## config.mk

```make
export PLATFORM = ihp-sg13g2
export DESIGN_NAME = pc_unit
export DESIGN_NICKNAME = d
export VERILOG_FILES = /design/src/rtl/pc_unit.sv
export SDC_FILE = /design/constraint.sdc
export NUM_CORES = 1
export LEC_CHECK = 0
export BUFFER_PORTS_ARGS = -buffer_cell sg13g2_buf_2
export CAP_MARGIN = 20
export CORE_UTILIZATION = 58
export DETAILED_ROUTE_END_ITERATION = 8
export PLACE_DENSITY = 0.84
export SKIP_CTS_REPAIR_TIMING = 1
export SYNTH_ARGS = -nofsm -noshare
export SYNTH_HDL_FRONTEND = slang
export SYNTH_SLANG_ARGS = --single-unit
```

## constraint.sdc

```tcl
create_clock -name CLK -period 3.5 [get_ports CLK]
set_input_delay 0.525 -clock CLK [delete_from_list [all_inputs] [get_ports CLK]]
set_output_delay 0.525 -clock CLK [all_outputs]
set_load 0.02 [all_outputs]
```

## src/rtl/pc_unit.sv

```systemverilog
// Program counter with optional branch delay slot and fetch handshake.
// Ports: CLK/RST, PCSrc/immediate/addr/rs redirect controls, fetch_ready in;
// curPC/fetch_valid/nextPC/in_delay out. `PC_EXC_EN adds exc_req in, epc out.
module pc_unit #(
  parameter logic [31:0] RESET_PC   = 32'h0000_0000,
  parameter int          DELAY_SLOT = 1,
  parameter logic [31:0] EXC_VECTOR = 32'h0000_0080
) (
  input  logic        CLK,
  input  logic        RST,
  input  logic [1:0]  PCSrc,
  input  logic [31:0] immediate,
  input  logic [25:0] addr,
  input  logic [31:0] rs,
  input  logic        fetch_ready,
`ifdef PC_EXC_EN
  input  logic        exc_req,
  output logic [31:0] epc,
`endif
  output logic [31:0] curPC,
  output logic        fetch_valid,
  output logic [31:0] nextPC,
  output logic        in_delay
);

  typedef enum logic {IDLE = 1'b0, DELAY = 1'b1} state_e;

  state_e      state_q, state_d;
  logic [31:0] cur_q, cur_d;
  logic [31:0] pend_q, pend_d;
  logic        valid_q;
  logic [31:0] epc_q, epc_d;

  logic [31:0] seq, br, jr, jmp, tgt;
  logic        redirect, accept;
  logic [31:0] accept_pc;

  assign seq      = cur_q + 32'd4;
  assign br       = seq + {immediate[29:0], 2'b00};
  assign jr       = {rs[31:2], 2'b00};
  assign jmp      = {seq[31:28], addr, 2'b00};
  assign redirect = (PCSrc != 2'b00);
  assign accept   = valid_q & fetch_ready;

  always_comb begin
    tgt = seq;
    unique case (PCSrc)
      2'b00: tgt = seq;
      2'b01: tgt = br;
      2'b10: tgt = jr;
      2'b11: tgt = jmp;
    endcase
  end

  // PC loaded on the next accept, ignoring exceptions.
  always_comb begin
    accept_pc = seq;
    if (state_q == DELAY)
      accept_pc = pend_q;
    else if (redirect && DELAY_SLOT == 0)
      accept_pc = tgt;
  end

  // State register
  always_ff @(posedge CLK) begin
    if (RST) begin
      state_q <= IDLE;
      cur_q   <= RESET_PC;
      pend_q  <= '0;
      valid_q <= 1'b0;
      epc_q   <= '0;
    end else begin
      state_q <= state_d;
      cur_q   <= cur_d;
      pend_q  <= pend_d;
      valid_q <= 1'b1;
      epc_q   <= epc_d;
    end
  end

  // Next-state logic
  always_comb begin
    state_d = state_q;
    cur_d   = cur_q;
    pend_d  = pend_q;
    epc_d   = epc_q;
    if (accept) begin
      cur_d = accept_pc;
      unique case (state_q)
        IDLE: begin
          if (redirect && DELAY_SLOT != 0) begin
            pend_d  = tgt;
            state_d = DELAY;
          end
        end
        DELAY: state_d = IDLE;
      endcase
    end
`ifdef PC_EXC_EN
    // Exceptions win over any fetch activity, including a pending target.
    if (exc_req) begin
      cur_d   = EXC_VECTOR;
      epc_d   = cur_q;
      pend_d  = '0;
      state_d = IDLE;
    end
`endif
  end

  // Outputs
  always_comb begin
    curPC       = cur_q;
    fetch_valid = valid_q;
    in_delay    = (state_q == DELAY);
    nextPC      = accept_pc;
`ifdef PC_EXC_EN
    if (exc_req)
      nextPC = EXC_VECTOR;
`endif
  end

`ifdef PC_EXC_EN
  assign epc = epc_q;
  logic unused_bits;
  assign unused_bits = ^{immediate[31:30], rs[1:0]};
`else
  logic unused_bits;
  assign unused_bits = ^{immediate[31:30], rs[1:0], epc_q, epc_d,
                         EXC_VECTOR};
`endif

endmodule

```

## ihp-sg13g2_excerpts/config.mk

```make
# Excerpt of ihp-sg13g2/config.mk
# The design's config.mk overrides what is set with ?=.
export DONT_USE_CELLS += \
sg13g2_lgcp_1 \
sg13g2_sighold \
sg13g2_slgcp_1 \
sg13g2_dfrbp_2
export MIN_ROUTING_LAYER    ?= Metal2
export MAX_ROUTING_LAYER    ?= Metal5
```

## ihp-sg13g2_excerpts/tech.lef

```lef
# Excerpt of ihp-sg13g2/lef/sg13g2_tech.lef
LAYER Metal1
  TYPE ROUTING ;
  DIRECTION HORIZONTAL ;
  PITCH 0.42 ;
  WIDTH 0.16 ;
END Metal1
LAYER Metal2
  TYPE ROUTING ;
  DIRECTION VERTICAL ;
  PITCH 0.48 ;
  WIDTH 0.20 ;
END Metal2
LAYER Metal3
  TYPE ROUTING ;
  DIRECTION HORIZONTAL ;
  PITCH 0.42 ;
  WIDTH 0.20 ;
END Metal3
LAYER Metal4
  TYPE ROUTING ;
  DIRECTION VERTICAL ;
  PITCH 0.48 ;
  WIDTH 0.20 ;
END Metal4
LAYER Metal5
  TYPE ROUTING ;
  DIRECTION HORIZONTAL ;
  PITCH 0.42 ;
  WIDTH 0.20 ;
END Metal5
# Excerpt of ihp-sg13g2/lef/sg13g2_stdcell.lef
SITE CoreSite
  CLASS CORE ;
  SIZE 0.48 BY 3.78 ;
END CoreSite
```

## ihp-sg13g2_excerpts/setRC.tcl

```tcl
# Excerpt of ihp-sg13g2/setRC.tcl
# kohm/um and pF/um, for estimates until the routed wires are extracted.
set_layer_rc -layer Metal2 -resistance 2.53519E-03 -capacitance 1.69121E-04
set_layer_rc -layer Metal3 -resistance 1.54329E-03 -capacitance 1.82832E-04
set_layer_rc -layer Metal4 -resistance 6.31424E-04 -capacitance 1.66454E-04
set_layer_rc -layer Metal5 -resistance 6.84051E-04 -capacitance 8.57431E-05
set_wire_rc -signal -resistance 2.07259E-03 -capacitance 1.73072E-04
set_wire_rc -clock -resistance 2.48603E-03 -capacitance 1.44812E-04
```

## ihp-sg13g2_excerpts/cells.lib

```liberty
/* Parts of the Liberty data used for synthesis and timing (excerpt, values as in the source).
   Cells: for some kinds of gate, the type with the most total area after synthesis of the first
   run. Some cells of the worst setup path after layout of the first run are included. Delay tables
   are given for some arcs of that path. The other tables are samples, cut to their first index
   points. Other cells, attributes and tables are omitted. */
/* ihp-sg13g2/lib/sg13g2_stdcell_typ_1p20V_25C.lib */
library (sg13g2_stdcell_typ_1p20V_25C) {
  delay_model : table_lookup;
  capacitive_load_unit (1,pf);
  leakage_power_unit : "1pW";
  time_unit : "1ns";
  voltage_unit : "1V";
  input_threshold_pct_fall : 50;
  input_threshold_pct_rise : 50;
  nom_temperature : 25;
  nom_voltage : 1.2;
  output_threshold_pct_fall : 50;
  output_threshold_pct_rise : 50;
  slew_lower_threshold_pct_fall : 20;
  slew_lower_threshold_pct_rise : 20;
  slew_upper_threshold_pct_fall : 80;
  slew_upper_threshold_pct_rise : 80;
  operating_conditions (sg13g2_stdcell_typ_1p20V_25C) {
    process : 1;
    temperature : 25;
    voltage : 1.2;
  }
  power_lut_template (POWER_7x7ds1) {
    variable_1 : input_transition_time;
    variable_2 : total_output_net_capacitance;
  }
  lu_table_template (TIMING_DELAY_7x7ds1) {
    variable_1 : input_net_transition;
    variable_2 : total_output_net_capacitance;
  }
  power_lut_template (passive_POWER_7x1ds1) {
    variable_1 : input_transition_time;
  }
  cell (sg13g2_buf_2) {
    area : 9.072;
    pin (X) {
      direction : "output";
      function : "A";
      timing () {
        related_pin : "A";
        timing_sense : positive_unate;
        timing_type : combinational;
        cell_rise (TIMING_DELAY_7x7ds1) {
          index_1 ("0.0186, 0.0966, 0.174, 0.3294, 0.6408, 1.263, 2.5074");
          index_2 ("0.001, 0.0468, 0.078, 0.1296, 0.216, 0.36, 0.6");
          values ( \
            "0.0560683, 0.126202, 0.169967, 0.241918, 0.362315, 0.562233, 0.895548", \
            "0.0935084, 0.164723, 0.20844, 0.280341, 0.400506, 0.601202, 0.934418", \
            "0.117733, 0.190429, 0.234213, 0.306203, 0.42641, 0.626761, 0.960431", \
            "0.152792, 0.229717, 0.272788, 0.344359, 0.46425, 0.664215, 0.997503", \
            "0.200937, 0.287749, 0.330368, 0.401223, 0.520785, 0.719891, 1.05289", \
            "0.26609, 0.368462, 0.411913, 0.48229, 0.601108, 0.800279, 1.13212", \
            "0.354724, 0.48041, 0.528316, 0.600564, 0.719995, 0.917843, 1.24889" \
          );
        }
      }
    }
    pin (A) {
      direction : "input";
      capacitance : 0.00261926;
      rise_capacitance : 0.002663;
      fall_capacitance : 0.00257552;
    }
  }
  cell (sg13g2_dfrbpq_1) {
    area : 48.9888;
    cell_leakage_power : 510.516;
    pin (Q) {
      direction : "output";
      function : "IQ";
    }
    pin (CLK) {
      direction : "input";
      capacitance : 0.00276968;
      rise_capacitance : 0.00296935;
      fall_capacitance : 0.00253673;
      internal_power () {
        rise_power (passive_POWER_7x1ds1) {
          index_1 ("0.0186, 0.0966");
          values ( \
            "0.0110468, 0.0106605" \
          );
        }
      }
    }
    pin (D) {
      direction : "input";
      capacitance : 0.00141962;
      rise_capacitance : 0.00140953;
      fall_capacitance : 0.00142972;
    }
    pin (RESET_B) {
      direction : "input";
      capacitance : 0.00508666;
      rise_capacitance : 0.00509659;
      fall_capacitance : 0.00507838;
    }
    ff (IQ,IQN) {
      clear : "RESET_B'";
      clocked_on : "CLK";
      next_state : "D";
    }
  }
  cell (sg13g2_nand2_1) {
    area : 7.2576;
    cell_leakage_power : 81.2456;
    pin (Y) {
      direction : "output";
      function : "!(A*B)";
    }
    pin (A) {
      direction : "input";
      capacitance : 0.00288593;
      rise_capacitance : 0.00292764;
      fall_capacitance : 0.00284422;
    }
    pin (B) {
      direction : "input";
      capacitance : 0.00297812;
      rise_capacitance : 0.00309603;
      fall_capacitance : 0.0028602;
    }
  }
  cell (sg13g2_nor3_2) {
    area : 16.3296;
    pin (Y) {
      direction : "output";
      function : "!(A+B+C)";
      timing () {
        related_pin : "B";
        timing_sense : negative_unate;
        timing_type : combinational;
        cell_rise (TIMING_DELAY_7x7ds1) {
          index_1 ("0.0186, 0.0966, 0.174, 0.3294, 0.6408, 1.263, 2.5074");
          index_2 ("0.001, 0.0468, 0.078, 0.1296, 0.216, 0.36, 0.6");
          values ( \
            "0.0646975, 0.269395, 0.406645, 0.633352, 1.01275, 1.64505, 2.69874", \
            "0.0892436, 0.298488, 0.43628, 0.663492, 1.04352, 1.67575, 2.72967", \
            "0.103805, 0.324675, 0.46273, 0.689967, 1.07028, 1.70316, 2.75697", \
            "0.121817, 0.374676, 0.516109, 0.744561, 1.12484, 1.75806, 2.81241", \
            "0.144463, 0.459076, 0.61494, 0.853322, 1.23753, 1.87139, 2.92623", \
            "0.178861, 0.584793, 0.771326, 1.04058, 1.44919, 2.09473, 3.1501", \
            "0.233236, 0.762208, 1.00207, 1.33103, 1.8054, 2.50736, 3.5984" \
          );
        }
      }
    }
    pin (A) {
      direction : "input";
      capacitance : 0.00575969;
      rise_capacitance : 0.00569391;
      fall_capacitance : 0.00582547;
    }
    pin (B) {
      direction : "input";
      capacitance : 0.0057518;
      rise_capacitance : 0.00575015;
      fall_capacitance : 0.00575344;
    }
    pin (C) {
      direction : "input";
      capacitance : 0.00557185;
      rise_capacitance : 0.00574315;
      fall_capacitance : 0.00540054;
    }
  }
  cell (sg13g2_xnor2_1) {
    area : 14.5152;
    cell_leakage_power : 194.767;
    pin (Y) {
      direction : "output";
      function : "!(A^B)";
      internal_power () {
        related_pin : "B";
        rise_power (POWER_7x7ds1) {
          index_1 ("0.0186, 0.0966");
          index_2 ("0.001, 0.0234, 0.039");
          values ( \
            "0.00795466, 0.0079216, 0.00774113", \
            "0.00761747, 0.00777512, 0.00773681" \
          );
        }
      }
    }
    pin (A) {
      direction : "input";
      capacitance : 0.00562179;
      rise_capacitance : 0.00565498;
      fall_capacitance : 0.0055886;
    }
    pin (B) {
      direction : "input";
      capacitance : 0.00508831;
      rise_capacitance : 0.00510961;
      fall_capacitance : 0.00506701;
    }
  }
}
```

* Cells and area after synthesis of the first run, for the excerpt's cell types *
cells by type
  library cell      number  area of all instances (um^2)
  dfrbpq_1          66      3233.3
  xnor2_1           66      958.0
  nand2_1           130     943.5
  buf_2             7       63.5
  nor3_2            2       32.7
  other types (29)  700     6761.9
  all cells         971     11992.8

* Cell delays on the worst setup path of the routed design of the first run *
Loads are pin plus wire capacitance. Wire resistance can move a delay away from a plain table lookup.

launch
  path kind = register to output
  launch clock arrival = 0.2959 ns

arcs
  library cell  timing arc  edges       wire delay to the input (ns)  input transition (ns)  load capacitance (pF)  cell delay (ns)
  dfrbpq_1      CLK->Q      rise->rise  0.0000                        0.0273                 0.0327                 0.2512
  nand4_1       D->Y        rise->fall  0.0007                        0.1380                 0.0175                 0.2538
  buf_1         A->X        fall->fall  0.0002                        0.2223                 0.0268                 0.1806
  nor3_2        C->Y        fall->rise  0.0002                        0.0908                 0.0146                 0.1311
  buf_1         A->X        rise->rise  0.0001                        0.1301                 0.0456                 0.2199
  nand4_1       C->Y        rise->fall  0.0010                        0.1907                 0.0198                 0.2871
  nor3_2        B->Y        fall->rise  0.0005                        0.2602                 0.0176                 0.2000
  and3_1        C->X        rise->rise  0.0003                        0.1622                 0.0253                 0.2321
  nand3_1       C->Y        rise->fall  0.0004                        0.1148                 0.0064                 0.1216
  xnor2_1       B->Y        fall->rise  0.0001                        0.0897                 0.0289                 0.2444
  mux2_1        A1->X       rise->rise  0.0004                        0.2591                 0.0107                 0.1809
  buf_2         A->X        rise->rise  0.0001                        0.0665                 0.0218                 0.1110

end of the path
  data arrival time = 2.7137 ns
  required time = 2.9750 ns
  slack = 0.2613 ns

==> results.md, run 1 <==
- The flow ran to the end, but the final reports show violations.
- The final reports fail on max-fanout violations.
- The total area inside the core boundary comes to approximately 20,000 µm².
- At the pin with the least slew margin, the transition time is 0.512 ns.
- For this run, the leading register cell type out of synthesis is sg13g2_dfrbpq_1.
- Pin placement for this block handled 161 I/O pins.
- The overall global routing resource usage is 12.9%.
- The capturing point of the worst reg2reg path is pend_q[29].
- Power spread over the standard cell area amounts to 164 nW/µm².
- Setup violations remaining at the end of the flow were counted as 0.
- The number of pins exceeding their max-slew limit in the final report came to 0.
- For the worst setup path, the data arrival time is 2.71 ns.
- Measured along the y axis, the die boundary spans 179 µm.
- Global routing used a little under a third of the available Metal2 tracks.
- The first global-routing pass estimated 47.8 mm of wire.
- The final instance area is about 15,000 µm².
- The design draws 2.39 mW.
- TritonCTS built the clock tree.
- The maximum level of the CTS H-tree is 4.
- Along the worst path, the maximum fanout reaches 8.
- Summing the areas of all xor and xnor instances in the mapped netlist gives 9.92% of the synthesized area.
- The cell family contributing the most delay on the critical path is simple AND/OR/NAND/NOR gates.
- The CTS buffer count is 17.
- The number of antenna diodes is 0.
- Entering global routing, the biggest net connects 17 pins.
- The launch point of the worst hold path is pend_q[6].
- The leakage power of the design is 419 nW.
- The share of the cycle needed by the critical path after routing is between 90 and 100%.
- The well tap count is 0.
- The worst supply voltage drop on vdd is around 4.3 mV.
- In this run the remaining antenna-violating nets after routing total 0.
- Buffers placed on the I/O ports in this run total 156.
- The instance count of the mapped netlist is around 970.
- After synthesis the netlist holds a flip-flop and latch count of 66.
- The area share of and/or/nand/nor cells after synthesis is 28.9%.
- The max-fanout violation count is 1.
- The cell at the root of the clock tree is sg13g2_buf_8.
- The worst hold path passes through 2 cells.
- The routability-driven placement congestion ratio is 0.571.
- The number of detailed-route iterations in the first pass is 4.
- The maximum operating frequency is 309 MHz.
- For this run, the number of Yosys warnings is 1.
- The post-place instance area is 13,700 µm².
- The Metal3 global-route usage is 20.9%.
- The post-layout minimum cycle time is approximately 3.2 ns.
- The clock transition at the registers of the reported paths is 0.03 ns.
- The mean area per synthesized cell is 12.4 µm².
- The critical path class is reg2out.
- The synthesis-to-finish area growth is 21.5%.
- The synthesized design spends more area on one cell type than any other, namely sg13g2_dfrbpq_1.
- In the synthesized netlist, the cells that appear most often are 130 x sg13g2_nand2_1, 102 x sg13g2_a21oi_1, 86 x sg13g2_nor2_1.
- The detailed router finished its first iteration with 517 violations.
- The worst clock skew on the final layout is 0.00711 ns.
- The floorplan step defined a die boundary enclosing 32,000 µm².
- The master of the slowest instance on the critical path is sg13g2_nand4_1.
- The data required time at the worst endpoint is 2.97 ns.
- Clock latency on the worst-skew pair, taken at its later pin, is about 0.30 ns.
- The maximum root-to-sink buffer count is 2.
- The minimum setup slack among reg-to-reg paths is 0.29 ns.
- For hold timing, the worst endpoint is pend_q[6].
- The via count of the first global-routing pass is 7,293.
- The fraction of Metal4 tracks used by global routing is 0.0281%.
- The worst flop-to-flop path startpoint is curPC[2].
- The path class of the tightest hold or removal check is reg2reg.
- After legalization and detailed placement, the total HPWL measured 24.7 mm.
- The stage delay of the slowest cell on the critical path is 0.29 ns.
- The final number of hold-violating endpoints is 0.
- The combined area of all synthesized cells is 12,000 µm².
- The number of vias in the routed layout is 7,504.
- The die span in x is around 180 µm.
- CTS saw 66 sinks.
- The number of distinct library cells after synthesis is 34.
- The routed design has 30.6 mm of wire.
- Max-cap violations in this run came to 0.
- Of the post-synthesis cell area, the dominant cell type holds 27.0%.
- The post-layout net count is roughly 1,300.
- The most frequent cell after synthesis is sg13g2_nand2_1.
- Of the cells placed in the final design, the portion with a size suffix greater than 1 is 15.0%.
- The part of the Yosys area used for sequential elements is 27.0%.
- The floorplan has 37 rows.
- Once the floorplan was initialized, standard cells occupied 59.7% of the core.
- Setup repair after global routing left no endpoint under its margin.
- The wire length per cell after detailed routing is 25.1 µm.
- After detailed routing, the number of vias per cell comes to 6.16.
- By area, the combinational part of the netlist is dominated by simple AND/OR/NAND/NOR gates.
- The number of antenna violations at the first check in global routing is 0.
- Metal2 is the most crowded layer.
- In this run the tightest slew margin relative to its limit is 79.6%.
- The synthesized-area fraction occupied by ao, oa, aoi and oai cells is 21.3%.
- Traced cell by cell, the critical path runs through nand4_1 > buf_1 > nor3_2 > buf_1 > nand4_1 > nor3_2 > and3_1 > nand3_1 > xnor2_1 > mux2_1 > buf_2.
- Yosys attributes the largest share of cell area to sg13g2_dfrbpq_1 27%, sg13g2_xnor2_1 8.0%, sg13g2_nand2_1 7.9%.
- The residual overflow from global routing is 0.
- The worst setup path is captured at an output port.
- For the final routed database, the setup TNS stands at 0 ns.
- The mux contribution to synthesized area is 4.08%.
- The count of cells along the worst register-to-register path is 17.
- The buffering stage count on the worst path with inverters included is 3.
- The count of unresolved DRC violations after routing is 0.
- The nature of the critical path startpoint is a flop.
state kept, by name, summed over array words and instances, names as in the netlist:
signal,cells
in_delay,1
curPC,32
fetch_valid,1
pend_q,32
layout by cell type, fill, tap and decap left out:
cell             instances
sg13g2_a21o_1           13
sg13g2_a21oi_1         102
sg13g2_a21oi_2           1
sg13g2_a221oi_1         42
sg13g2_a22oi_1          11
sg13g2_and2_1           27
sg13g2_and3_1            9
sg13g2_and4_1            3
sg13g2_buf_1            83
sg13g2_buf_16           16
sg13g2_buf_2           158
sg13g2_buf_8             1
sg13g2_dfrbpq_1         66
sg13g2_inv_1            66
sg13g2_mux2_1           27
sg13g2_nand2_1         130
sg13g2_nand2b_1         21
sg13g2_nand3_1          29
sg13g2_nand3b_1          1
sg13g2_nand4_1          17
sg13g2_nor2_1           86
sg13g2_nor2_2            1
sg13g2_nor2b_1          19
sg13g2_nor3_1           30
sg13g2_nor3_2            3
sg13g2_nor4_1            5
sg13g2_nor4_2            3
sg13g2_o21ai_1          80
sg13g2_or2_1             9
sg13g2_or3_1             4
sg13g2_or4_1             7
sg13g2_tiehi            66
sg13g2_xnor2_1          66
sg13g2_xor2_1           16
per-layer routing:
layer	wire, µm	up-vias
Metal3	13900	316
Metal5	32	-
Metal1	-	3794
Metal2	15200	3387
Metal4	1440	7
through the flow:
stage | util, % | hold slack (ns) | setup slack (ns) | instances
after floorplan | - | 0.282 | 0.797 | 1036
after global placement | 68.4 | 0.291 | 0.258 | 1186
after detailed placement | 68.4 | 0.293 | 0.173 | 1186
after CTS | 72.5 | 0.302 | 0.189 | 1217
after global routing | 72.6 | 0.320 | 0.0231 | 1218
final | 72.6 | 0.306 | 0.261 | 1218
worst reg2reg max path, delay by kind of cell, from the launching register on:
kind / cells / stage delay, ns
AOI/OAI and AO/OA: 7 / 1.25
buffers and inverters: 2 / 0.32
DFF: 1 / 0.22
xor gates and xnor gates: 1 / 0.14
and+or+nand+nor: 6 / 0.99
muxes: 1 / 0.18
worst max path at each step:
stage | start | to | slack [ns] | depth (start not counted)
after floorplan | curPC[4] | pend_q[31] | 0.80 | 20
after global placement | immediate[2] | pend_q[29] | 0.26 | 16
after detailed placement | immediate[2] | pend_q[29] | 0.17 | 16
after CTS | curPC[11] | nextPC[31] | 0.19 | 11
after global routing | curPC[10] | pend_q[30] | 0.02 | 18
final | curPC[11] | nextPC[31] | 0.26 | 11
area by class of cell:
type / instances / area [µm²]
Clock buffer: 17 / 749
Clock inverter: 14 / 76.2
Fill cell: 1029 / 5500
Inverter: 52 / 283
Multi-Input combinational cell: 762 / 7720
Sequential cell: 66 / 3230
Tie cell: 66 / 479
Timing Repair Buffer: 241 / 2040
logic make-up (layout without fill, tap and decap cells):
kind of cell	Yosys count	after routing
muxes	27	27
xor gates and xnor gates	82	82
and+or+nand+nor	404	404
DFF	66	66
buffers and inverters	142	324
other	1	66
AOI/OAI and AO/OA	249	249
power breakdown:
group          internal [mW]  switching (mW)
Sequential              1.06          0.0124
Clock                  0.695           0.302
Combinational          0.126           0.190
Note: power is estimated with default switching activity, not from simulation.
==> run 2: changes to the inputs <==
- GPL_TIMING_DRIVEN: default -> 0
==> run 2 against run 1 <==
  * The flow still finishes with violations (max-fanout violations)
  * Fmax down 4.1%
  * Core utilization up 2.9 points
  * Critical endpoint is now pend_q[29]
  * Flip-flop and latch count unchanged
  * Via count grew 9.6%
  * Sequential power about the same
  * Power is 1.7% higher
  * Sequential share of layout area shrank 0.85 points
  * Critical path depth up 10
  * Highest routed layer unchanged
  * Combinational power is 11% higher
==> results.md, run 2 (synthesis results as in run 1) <==
- The run finished, with violations left.
- The checks that failed: max-fanout violations.
- The post-layout total power was 2.43 mW (+1.7%).
- The pin count of the biggest net entering global routing is 17 (unchanged).
- The count of maximum capacitance violations was 0 (unchanged).
- The post-layout minimum cycle time came to 3.38 ns (+0.137 ns).
- The instance count after placement with tap cells included came to 1,238 (+4.4%).
- The number of detailed-route iterations in the first pass is 5 (+1).
- The final HPWL from detailed placement came to 29.3 mm (+19%).
- The cell row count came to 37 (unchanged).
- The number of antenna violations at the first check in global routing is 0 (unchanged).
- The final instance area is 15,200 µm² (+4.0%).
- The share of the cycle needed by the critical path after routing is 96.4% (+3.9 points).
- The data required time at the worst endpoint is 3.67 ns (+0.70 ns).
- The maximum root-to-sink buffer count came to 2 (unchanged).
- The worst min-delay path category is reg2reg.
- The source-to-sink clock delay at the later pin of the worst-skew pair is 0.30 ns (about the same).
- The floorplan die height is 179 µm (unchanged).
- The headroom to the max-slew limit is 84.4% (+4.8 points).
- The biggest fanout along the worst timing path came to 8 (unchanged).
- The mean number of vias per cell is 6.41 (+4.1%).
- The core region area was 20,100 µm² (unchanged).
- Relative to the synthesized area, the layout overhead comes to 26.4%.
- The wire length per cell after detailed routing is 28.8 µm (+15%).
- The worst supply voltage drop on vdd is 2.54 mV (-40%).
- The die span in x is 179 µm (unchanged).
- The maximum level of the CTS H-tree is 4 (unchanged).
- The count of unresolved DRC violations after routing is 0 (unchanged).
- The maximum operating frequency is 296 MHz (-4.1%).
- The number of vias in the routed layout is 8,227 (+9.6%).
- The arrival time at the worst endpoint came to 3.54 ns (+0.83 ns).
- The clock transition at the registers of the reported paths came to 0.03 ns (about the same).
- The library cell used most frequently in the layout, excluding fill and tap cells, is sg13g2_buf_2.
- The final wirelength is 37.0 mm (+21%).
- The well tap count was 0 (unchanged).
- The post-layout net count is 1,366 (+5.0%).
- The final cell count without fillers came to 1,283 (+5.3%).
- In the layout the commonest cells are 155 x sg13g2_buf_2, 142 x sg13g2_buf_1, 130 x sg13g2_nand2_1.
- The overall global routing resource usage came to 15.4% (+2.5 points).
- The via count of the first global-routing pass is 7,749 (+6.3%).
- The max-fanout violation count is 1 (unchanged).
- The ratio of total power to cell area is 160 nW/µm² (-2.2%).
- The worst setup path is launched from a flop.
- The post-route antenna net violation count is 0 (unchanged).
- The number of antenna diodes came to 0 (unchanged).
- The leakage power of the design is 402 nW (-4.2%).
- The routability-driven placement congestion ratio is 0.569 (-0.39%).
- The transition at the pin with the smallest max-transition slack is 0.391 ns (-0.121 ns).
- The worst setup path is captured at a flop.
- The number of pins exceeding their max-slew limit in the final report is 0 (unchanged).
- The area of the die is 32,000 µm² (unchanged).
- The post-place instance area came to 14,200 µm² (+3.4%).
- The sink count of the clock tree came to 66 (unchanged).
- The CTS buffer count is 17 (unchanged).
- The count of buffers from port buffering came to 143 (-8.3%).
- The global-route wire length before repair is 54.9 mm (+15%).
- The initial cell density of the core is 59.7% (unchanged).
- The filler cell count in the final layout is 942 (-8.5%).
- The cell sitting at the root of the clock tree is a sg13g2_buf_8.
- The DRC marker count from the first detailed-route iteration is 722 (+40%).
- The layout cell share with drive strength beyond 1 is 14.8% (-0.22 points).
- The final setup violation count was 0 (unchanged).
- The TritonCTS clock tree is done.
- The critical path class is reg2reg.
- The worst clock skew on the final layout is 0.00496 ns (-0.00215 ns).
- The count of boundary I/O pins is 161 (unchanged).
- The final number of hold-violating endpoints is 0 (unchanged).
- The residual overflow from global routing is 0 (unchanged).
==> run 2: cell count changes in the layout (fill, tap and decap cells not counted) <==
| cell | change |
|---|---|
| sg13g2_buf_1 | +59 |
| sg13g2_buf_4 | +5 |
| sg13g2_buf_8 | +4 |
| sg13g2_buf_2 | -3 |
| sg13g2_nor4_1 | -1 |
| sg13g2_nor4_2 | +1 |
==> run 2: power breakdown <==
part | total (mW) | internal, mW | switching [mW]
clock | 1.00 | 0.695 | 0.308
combinational | 0.353 | 0.133 | 0.220
sequential | 1.07 | 1.06 | 0.0104
==> run 2: worst paths after layout <==
check / startpoint / end / slack (ns) / cells after the start
setup / recovery: curPC[4] / pend_q[29] / 0.12 / 21
hold / removal: pend_q[10] / pend_q[10] / 0.30 / 2
setup reg to reg: curPC[4] / pend_q[29] / 0.12 / 21
hold reg to reg: pend_q[10] / pend_q[10] / 0.30 / 2
==> run 2: layer usage <==
metal	up-vias	wire, µm	global-route usage (%)
Metal4	21	3690	0.619
Metal1	3928	-	-
Metal3	572	16800	25.2
Metal5	-	251	0.112
Metal2	3706	16200	36.8
==> run 2: through the flow <==
stage,utilization (%),worst slack (ns),hold slack (ns),setup TNS [ns]
floorplan,-,0.797,0.282,0
global placement,68.6,0.237,0.294,0
detailed placement,70.7,-0.0622,0.294,-0.0622
CTS,74.8,-0.349,0.302,-0.909
global route,75.5,-0.0895,0.327,-0.212
finish,75.5,0.124,0.305,0
==> run 2: area by class of cell <==
| class | count | area [µm²] | share of cell area, % |
|---|---|---|---|
| timing repair buffer | 216 | 1840 | 12.1 |
| inverter | 52 | 283 | 1.87 |
| sequential | 66 | 3230 | 21.3 |
| buffer | 90 | 767 | 5.06 |
| multi-input combinational | 762 | 7730 | 51.0 |
| clock inverter | 14 | 76.2 | 0.503 |
| clock buffer | 17 | 749 | 4.94 |
| tie | 66 | 479 | 3.16 |
==> run 2: worst max-delay path: stages, from the launching register on <==
cell             delay (ns)
sg13g2_dfrbpq_1        0.21
sg13g2_buf_8           0.10
sg13g2_nand3_1         0.10
sg13g2_buf_2           0.13
sg13g2_buf_4           0.09
sg13g2_buf_2           0.14
sg13g2_nor3_2          0.13
sg13g2_buf_1           0.15
sg13g2_and3_1          0.16
sg13g2_xor2_1          0.26
sg13g2_nor3_1          0.10
sg13g2_o21ai_1         0.10
sg13g2_buf_1           0.15
sg13g2_nand4_1         0.20
sg13g2_a22oi_1         0.15
sg13g2_or4_1           0.15
sg13g2_nand4_1         0.22
sg13g2_a21o_1          0.18
sg13g2_nand3_1         0.10
sg13g2_xor2_1          0.14
sg13g2_mux2_1          0.19
sg13g2_nor3_2          0.09
==> run 3: changes to the inputs <==
--- a/config.mk
+++ b/config.mk
@@ -9,6 +9,6 @@
 export CAP_MARGIN = 20
-export CORE_UTILIZATION = 58
+export CORE_UTILIZATION = 40
 export DETAILED_ROUTE_END_ITERATION = 8
 export GPL_TIMING_DRIVEN = 0
-export PLACE_DENSITY = 0.84
+export RECOVER_POWER = 50
 export SKIP_CTS_REPAIR_TIMING = 1
==> constraint.sdc (replaced) <==
create_clock -name CLK -period 3.5 [get_ports CLK]
set_input_delay 0.175 -clock CLK [delete_from_list [all_inputs] [get_ports CLK]]
set_output_delay 0.175 -clock CLK [all_outputs]
set_load 0.02 [all_outputs]
==> run 3 against run 2 <==
  * First-iteration DRC count fell by 12%
  * Clock power is essentially flat
  * Clock skew up 0.0011 ns
  * Critical path type unchanged
  * Highest routed layer unchanged
  * Routed wire length grew 6.1%
  * Final cell count is 0.47% higher
  * Fmax grew 2.9%
  * Non-clock buffer count increased by 6
  * Final area grew 0.22%
  * Critical endpoint unchanged
  * The run still ends with max-fanout violations unresolved
  * Flip-flop and latch count unchanged
  * Largest power group unchanged
  * Worst setup slack improved by 0.095 ns
==> results.md, run 3 (synthesis results as in run 1) <==
- The flow ran to the end, but the final reports show violations.
- The checks that failed: max-fanout violations.
- The wire length per cell after detailed routing was 30.4 µm (+5.6%).
- The number of antenna violations at the first check in global routing was 0 (unchanged).
- The sink count of the clock tree is 66 (unchanged).
- The global-route wire length before repair came to 56.4 mm (+2.7%).
- The worst hold path belongs to the class in2reg.
- The cell with the most instances on the worst path is sg13g2_buf_2.
- The leakage power of the design is 950 nW (+140%).
- The final wirelength is 39.2 mm (+6.1%).
- The Metal3 routed wirelength is 18.0 mm (+7.3%).
- The number of antenna diodes is 0 (unchanged).
- The register area was 3230 µm² (unchanged).
- The worst setup path is captured at a flop.
- The overall global routing resource usage came to 11.9% (-3.5 points).
- The final instance area is 15,200 µm² (+0.22%).
- The worst clock skew on the final layout is 0.00606 ns (+0.00110 ns).
- The via count of the first global-routing pass is 7,772 (+0.30%).
- The final HPWL from detailed placement is 32.2 mm (+10%).
- The nature of the critical path startpoint is a flop.
- The final cell count without fillers is 1,289 (+0.47%).
- The worst setup path is of the reg2reg kind.
- The post-route antenna net violation count is 0 (unchanged).
- The cell-internal power came to 1.89 mW (-0.12%).
- The buffering stage count on the worst path with inverters included is 8 (+2).
- The instance count after placement with tap cells included is 1,238 (unchanged).
- The core region area was 29,400 µm² (+46%).
- The master of the slowest instance on the critical path is sg13g2_a221oi_1.
- The sequential share of power is 43.9% (-0.2 points).
- The DRC marker count from the first detailed-route iteration was 632 (-12%).
- The post-layout minimum cycle time is 3.28 ns (-0.0953 ns).
- The final number of hold-violating endpoints is 0 (unchanged).
- The final setup violation count was 0 (unchanged).
- The maximum operating frequency is 305 MHz (+2.9%).
- The arrival time at the worst endpoint is 3.45 ns (-0.09 ns).
- The mean number of vias per cell is 6.23 (-2.9%).
- The sum of Metal4 wire segment lengths after detailed routing was 2.81 mm (-24%).
- The number of detailed-route iterations in the first pass was 8 (+3).
- The initial cell density of the core is 40.8% (-19 points).
- The combinational power share is 14.6% (about the same).
- The number of vias in the routed layout is 8,028 (-2.4%).
- The final critical-path setup slack is 0.220 ns (+0.0953 ns).
- The worst setup timing slack at the placement stage was -0.341 ns (-0.279 ns).
- The die span in x was 208 µm (+16%).
- The library cells used most frequently in the layout, excluding fill and tap cells, are 183 x sg13g2_buf_1, 130 x sg13g2_nand2_1, 116 x sg13g2_buf_2.
- The residual overflow from global routing is 0 (unchanged).
- The layout cell share with drive strength beyond 1 came to 12.3% (-2.6 points).
- The pin count of the biggest net entering global routing came to 17 (unchanged).
- The transition at the pin with the smallest max-transition slack is 0.327 ns (-0.0636 ns).
- TritonCTS built the clock tree.
- The headroom to the max-slew limit came to 87.0% (+2.5 points).
- The source-to-sink clock delay at the later pin of the worst-skew pair is 0.30 ns (about the same).
- The count of unresolved DRC violations after routing came to 0 (unchanged).
- The biggest fanout along the worst timing path is 8 (unchanged).
- The cell at the root of the clock tree is sg13g2_buf_8.
- The count of buffers from port buffering is 143 (unchanged).
- The worst supply voltage drop on vdd is 6.45 mV (+150%).
- The post-layout total power is 2.43 mW (+0.24%).
- The area of the die is 43,300 µm² (+36%).
- The multi-input gate area in the final layout is 7750 µm² (+0.28%).
- The routability-driven placement congestion ratio is 0.537 (-5.6%).
- The ratio of total power to cell area is 160 nW/µm² (about the same).
- The share of the cycle needed by the critical path after routing is 93.7% (-2.7 points).
- The category of cells accounting for the largest share of critical-path delay is simple AND/OR/NAND/NOR gates.
- The maximum root-to-sink buffer count is 2 (unchanged).
- The CTS buffer count is 17 (unchanged).
- The clock power share is 41.5% (about the same).
- The area growth from synthesis to layout is 26.6%.
- The most common cell after layout, fill and taps aside is sg13g2_buf_1.
- The Metal2 layer wirelength in the final routing is 18.1 mm (+12%).
- The count of boundary I/O pins is 161 (unchanged).
- The net switching component of the power is 0.546 mW (+1.4%).
- The setup total negative slack was 0 ns (unchanged).
- The data required time at the worst endpoint is 3.67 ns (about the same).
- The switching share of power is 22.4% (+0.26 points).
- The stage delay of the slowest cell on the critical path came to 0.31 ns (+0.05 ns).
- The well tap count came to 0 (unchanged).
- Walking the worst path, the cells encountered are buf_8 > nand3_1 > buf_2 > buf_4 > buf_2 > nor3_2 > buf_2 > buf_2 > nor2_1 > a221oi_1 > nor4_2 > nand3_1 > buf_4 > nand4_1 > a221oi_1 > a21oi_1 > nand4_1 > a21o_1 > nand3_1 > buf_4 > xor2_1 > mux2_1 > nor3_2.
- The max-fanout violation count is 1 (unchanged).
- The filler cell count in the final layout came to 1,817 (+93%).
- The count of maximum capacitance violations is 0 (unchanged).
- The number of pins exceeding their max-slew limit in the final report is 0 (unchanged).
- The post-layout net count is 1,372 (+0.44%).
- The maximum level of the CTS H-tree is 4 (unchanged).
- The clock transition at the registers of the reported paths came to 0.03 ns (about the same).
- The post-place instance area came to 14,200 µm² (unchanged).
- The cell row count came to 45 (+22%).
- The floorplan die height is 208 µm (+16%).
## run 3: worst register-to-register path, delay by kind of cell (launching register included)
family	cells	stage delay [ns]
XOR/XNOR	1	0.09
AND/OR/NAND/NOR	9	0.98
buffers and inverters	8	0.97
multiplexers	1	0.18
AO/OA/AOI/OAI	4	0.75
flip-flops	1	0.21
## run 3: layout make-up
class	count	area share, %
Multi-Input combinational cell	762	51.0
Sequential cell	66	21.3
Timing Repair Buffer	222	12.3
Buffer	90	4.95
Clock buffer	17	4.93
Tie cell	66	3.15
Inverter	52	1.86
Clock inverter	14	0.502
## run 3: metrics by stage
stage,util [%],hold WS (ns)
floorplan,-,0.282
global placement,46.8,0.294
detailed placement,48.3,0.299
CTS,51.1,0.0846
global route,51.7,0.0865
finish,51.7,0.113
## run 3: final timing paths
path	start	to	slack, ns	cells after the start
hold / removal	rs[23]	pend_q[23]	0.11	3
setup reg to reg	curPC[4]	pend_q[29]	0.22	23
hold reg to reg	pend_q[19]	pend_q[19]	0.31	2
setup / recovery	curPC[4]	pend_q[29]	0.22	23
## run 3: power by group through the flow
stage	clock [mW]	sequential (mW)	combinational (mW)
floorplan	0	1.08	0.198
global placement	0	1.08	0.326
detailed placement	0	1.08	0.348
CTS	1.02	1.07	0.350
global route	1.05	1.07	0.386
finish	1.01	1.07	0.354
## run 3: routing by layer
metal   part of all wire, %  GRT usage, %  vias up
Metal2                   46          27.9     3672
Metal4                  7.2         0.492       33
Metal1                    -             -     3938
Metal3                   46          19.8      385
Metal5                 0.72         0.229        -
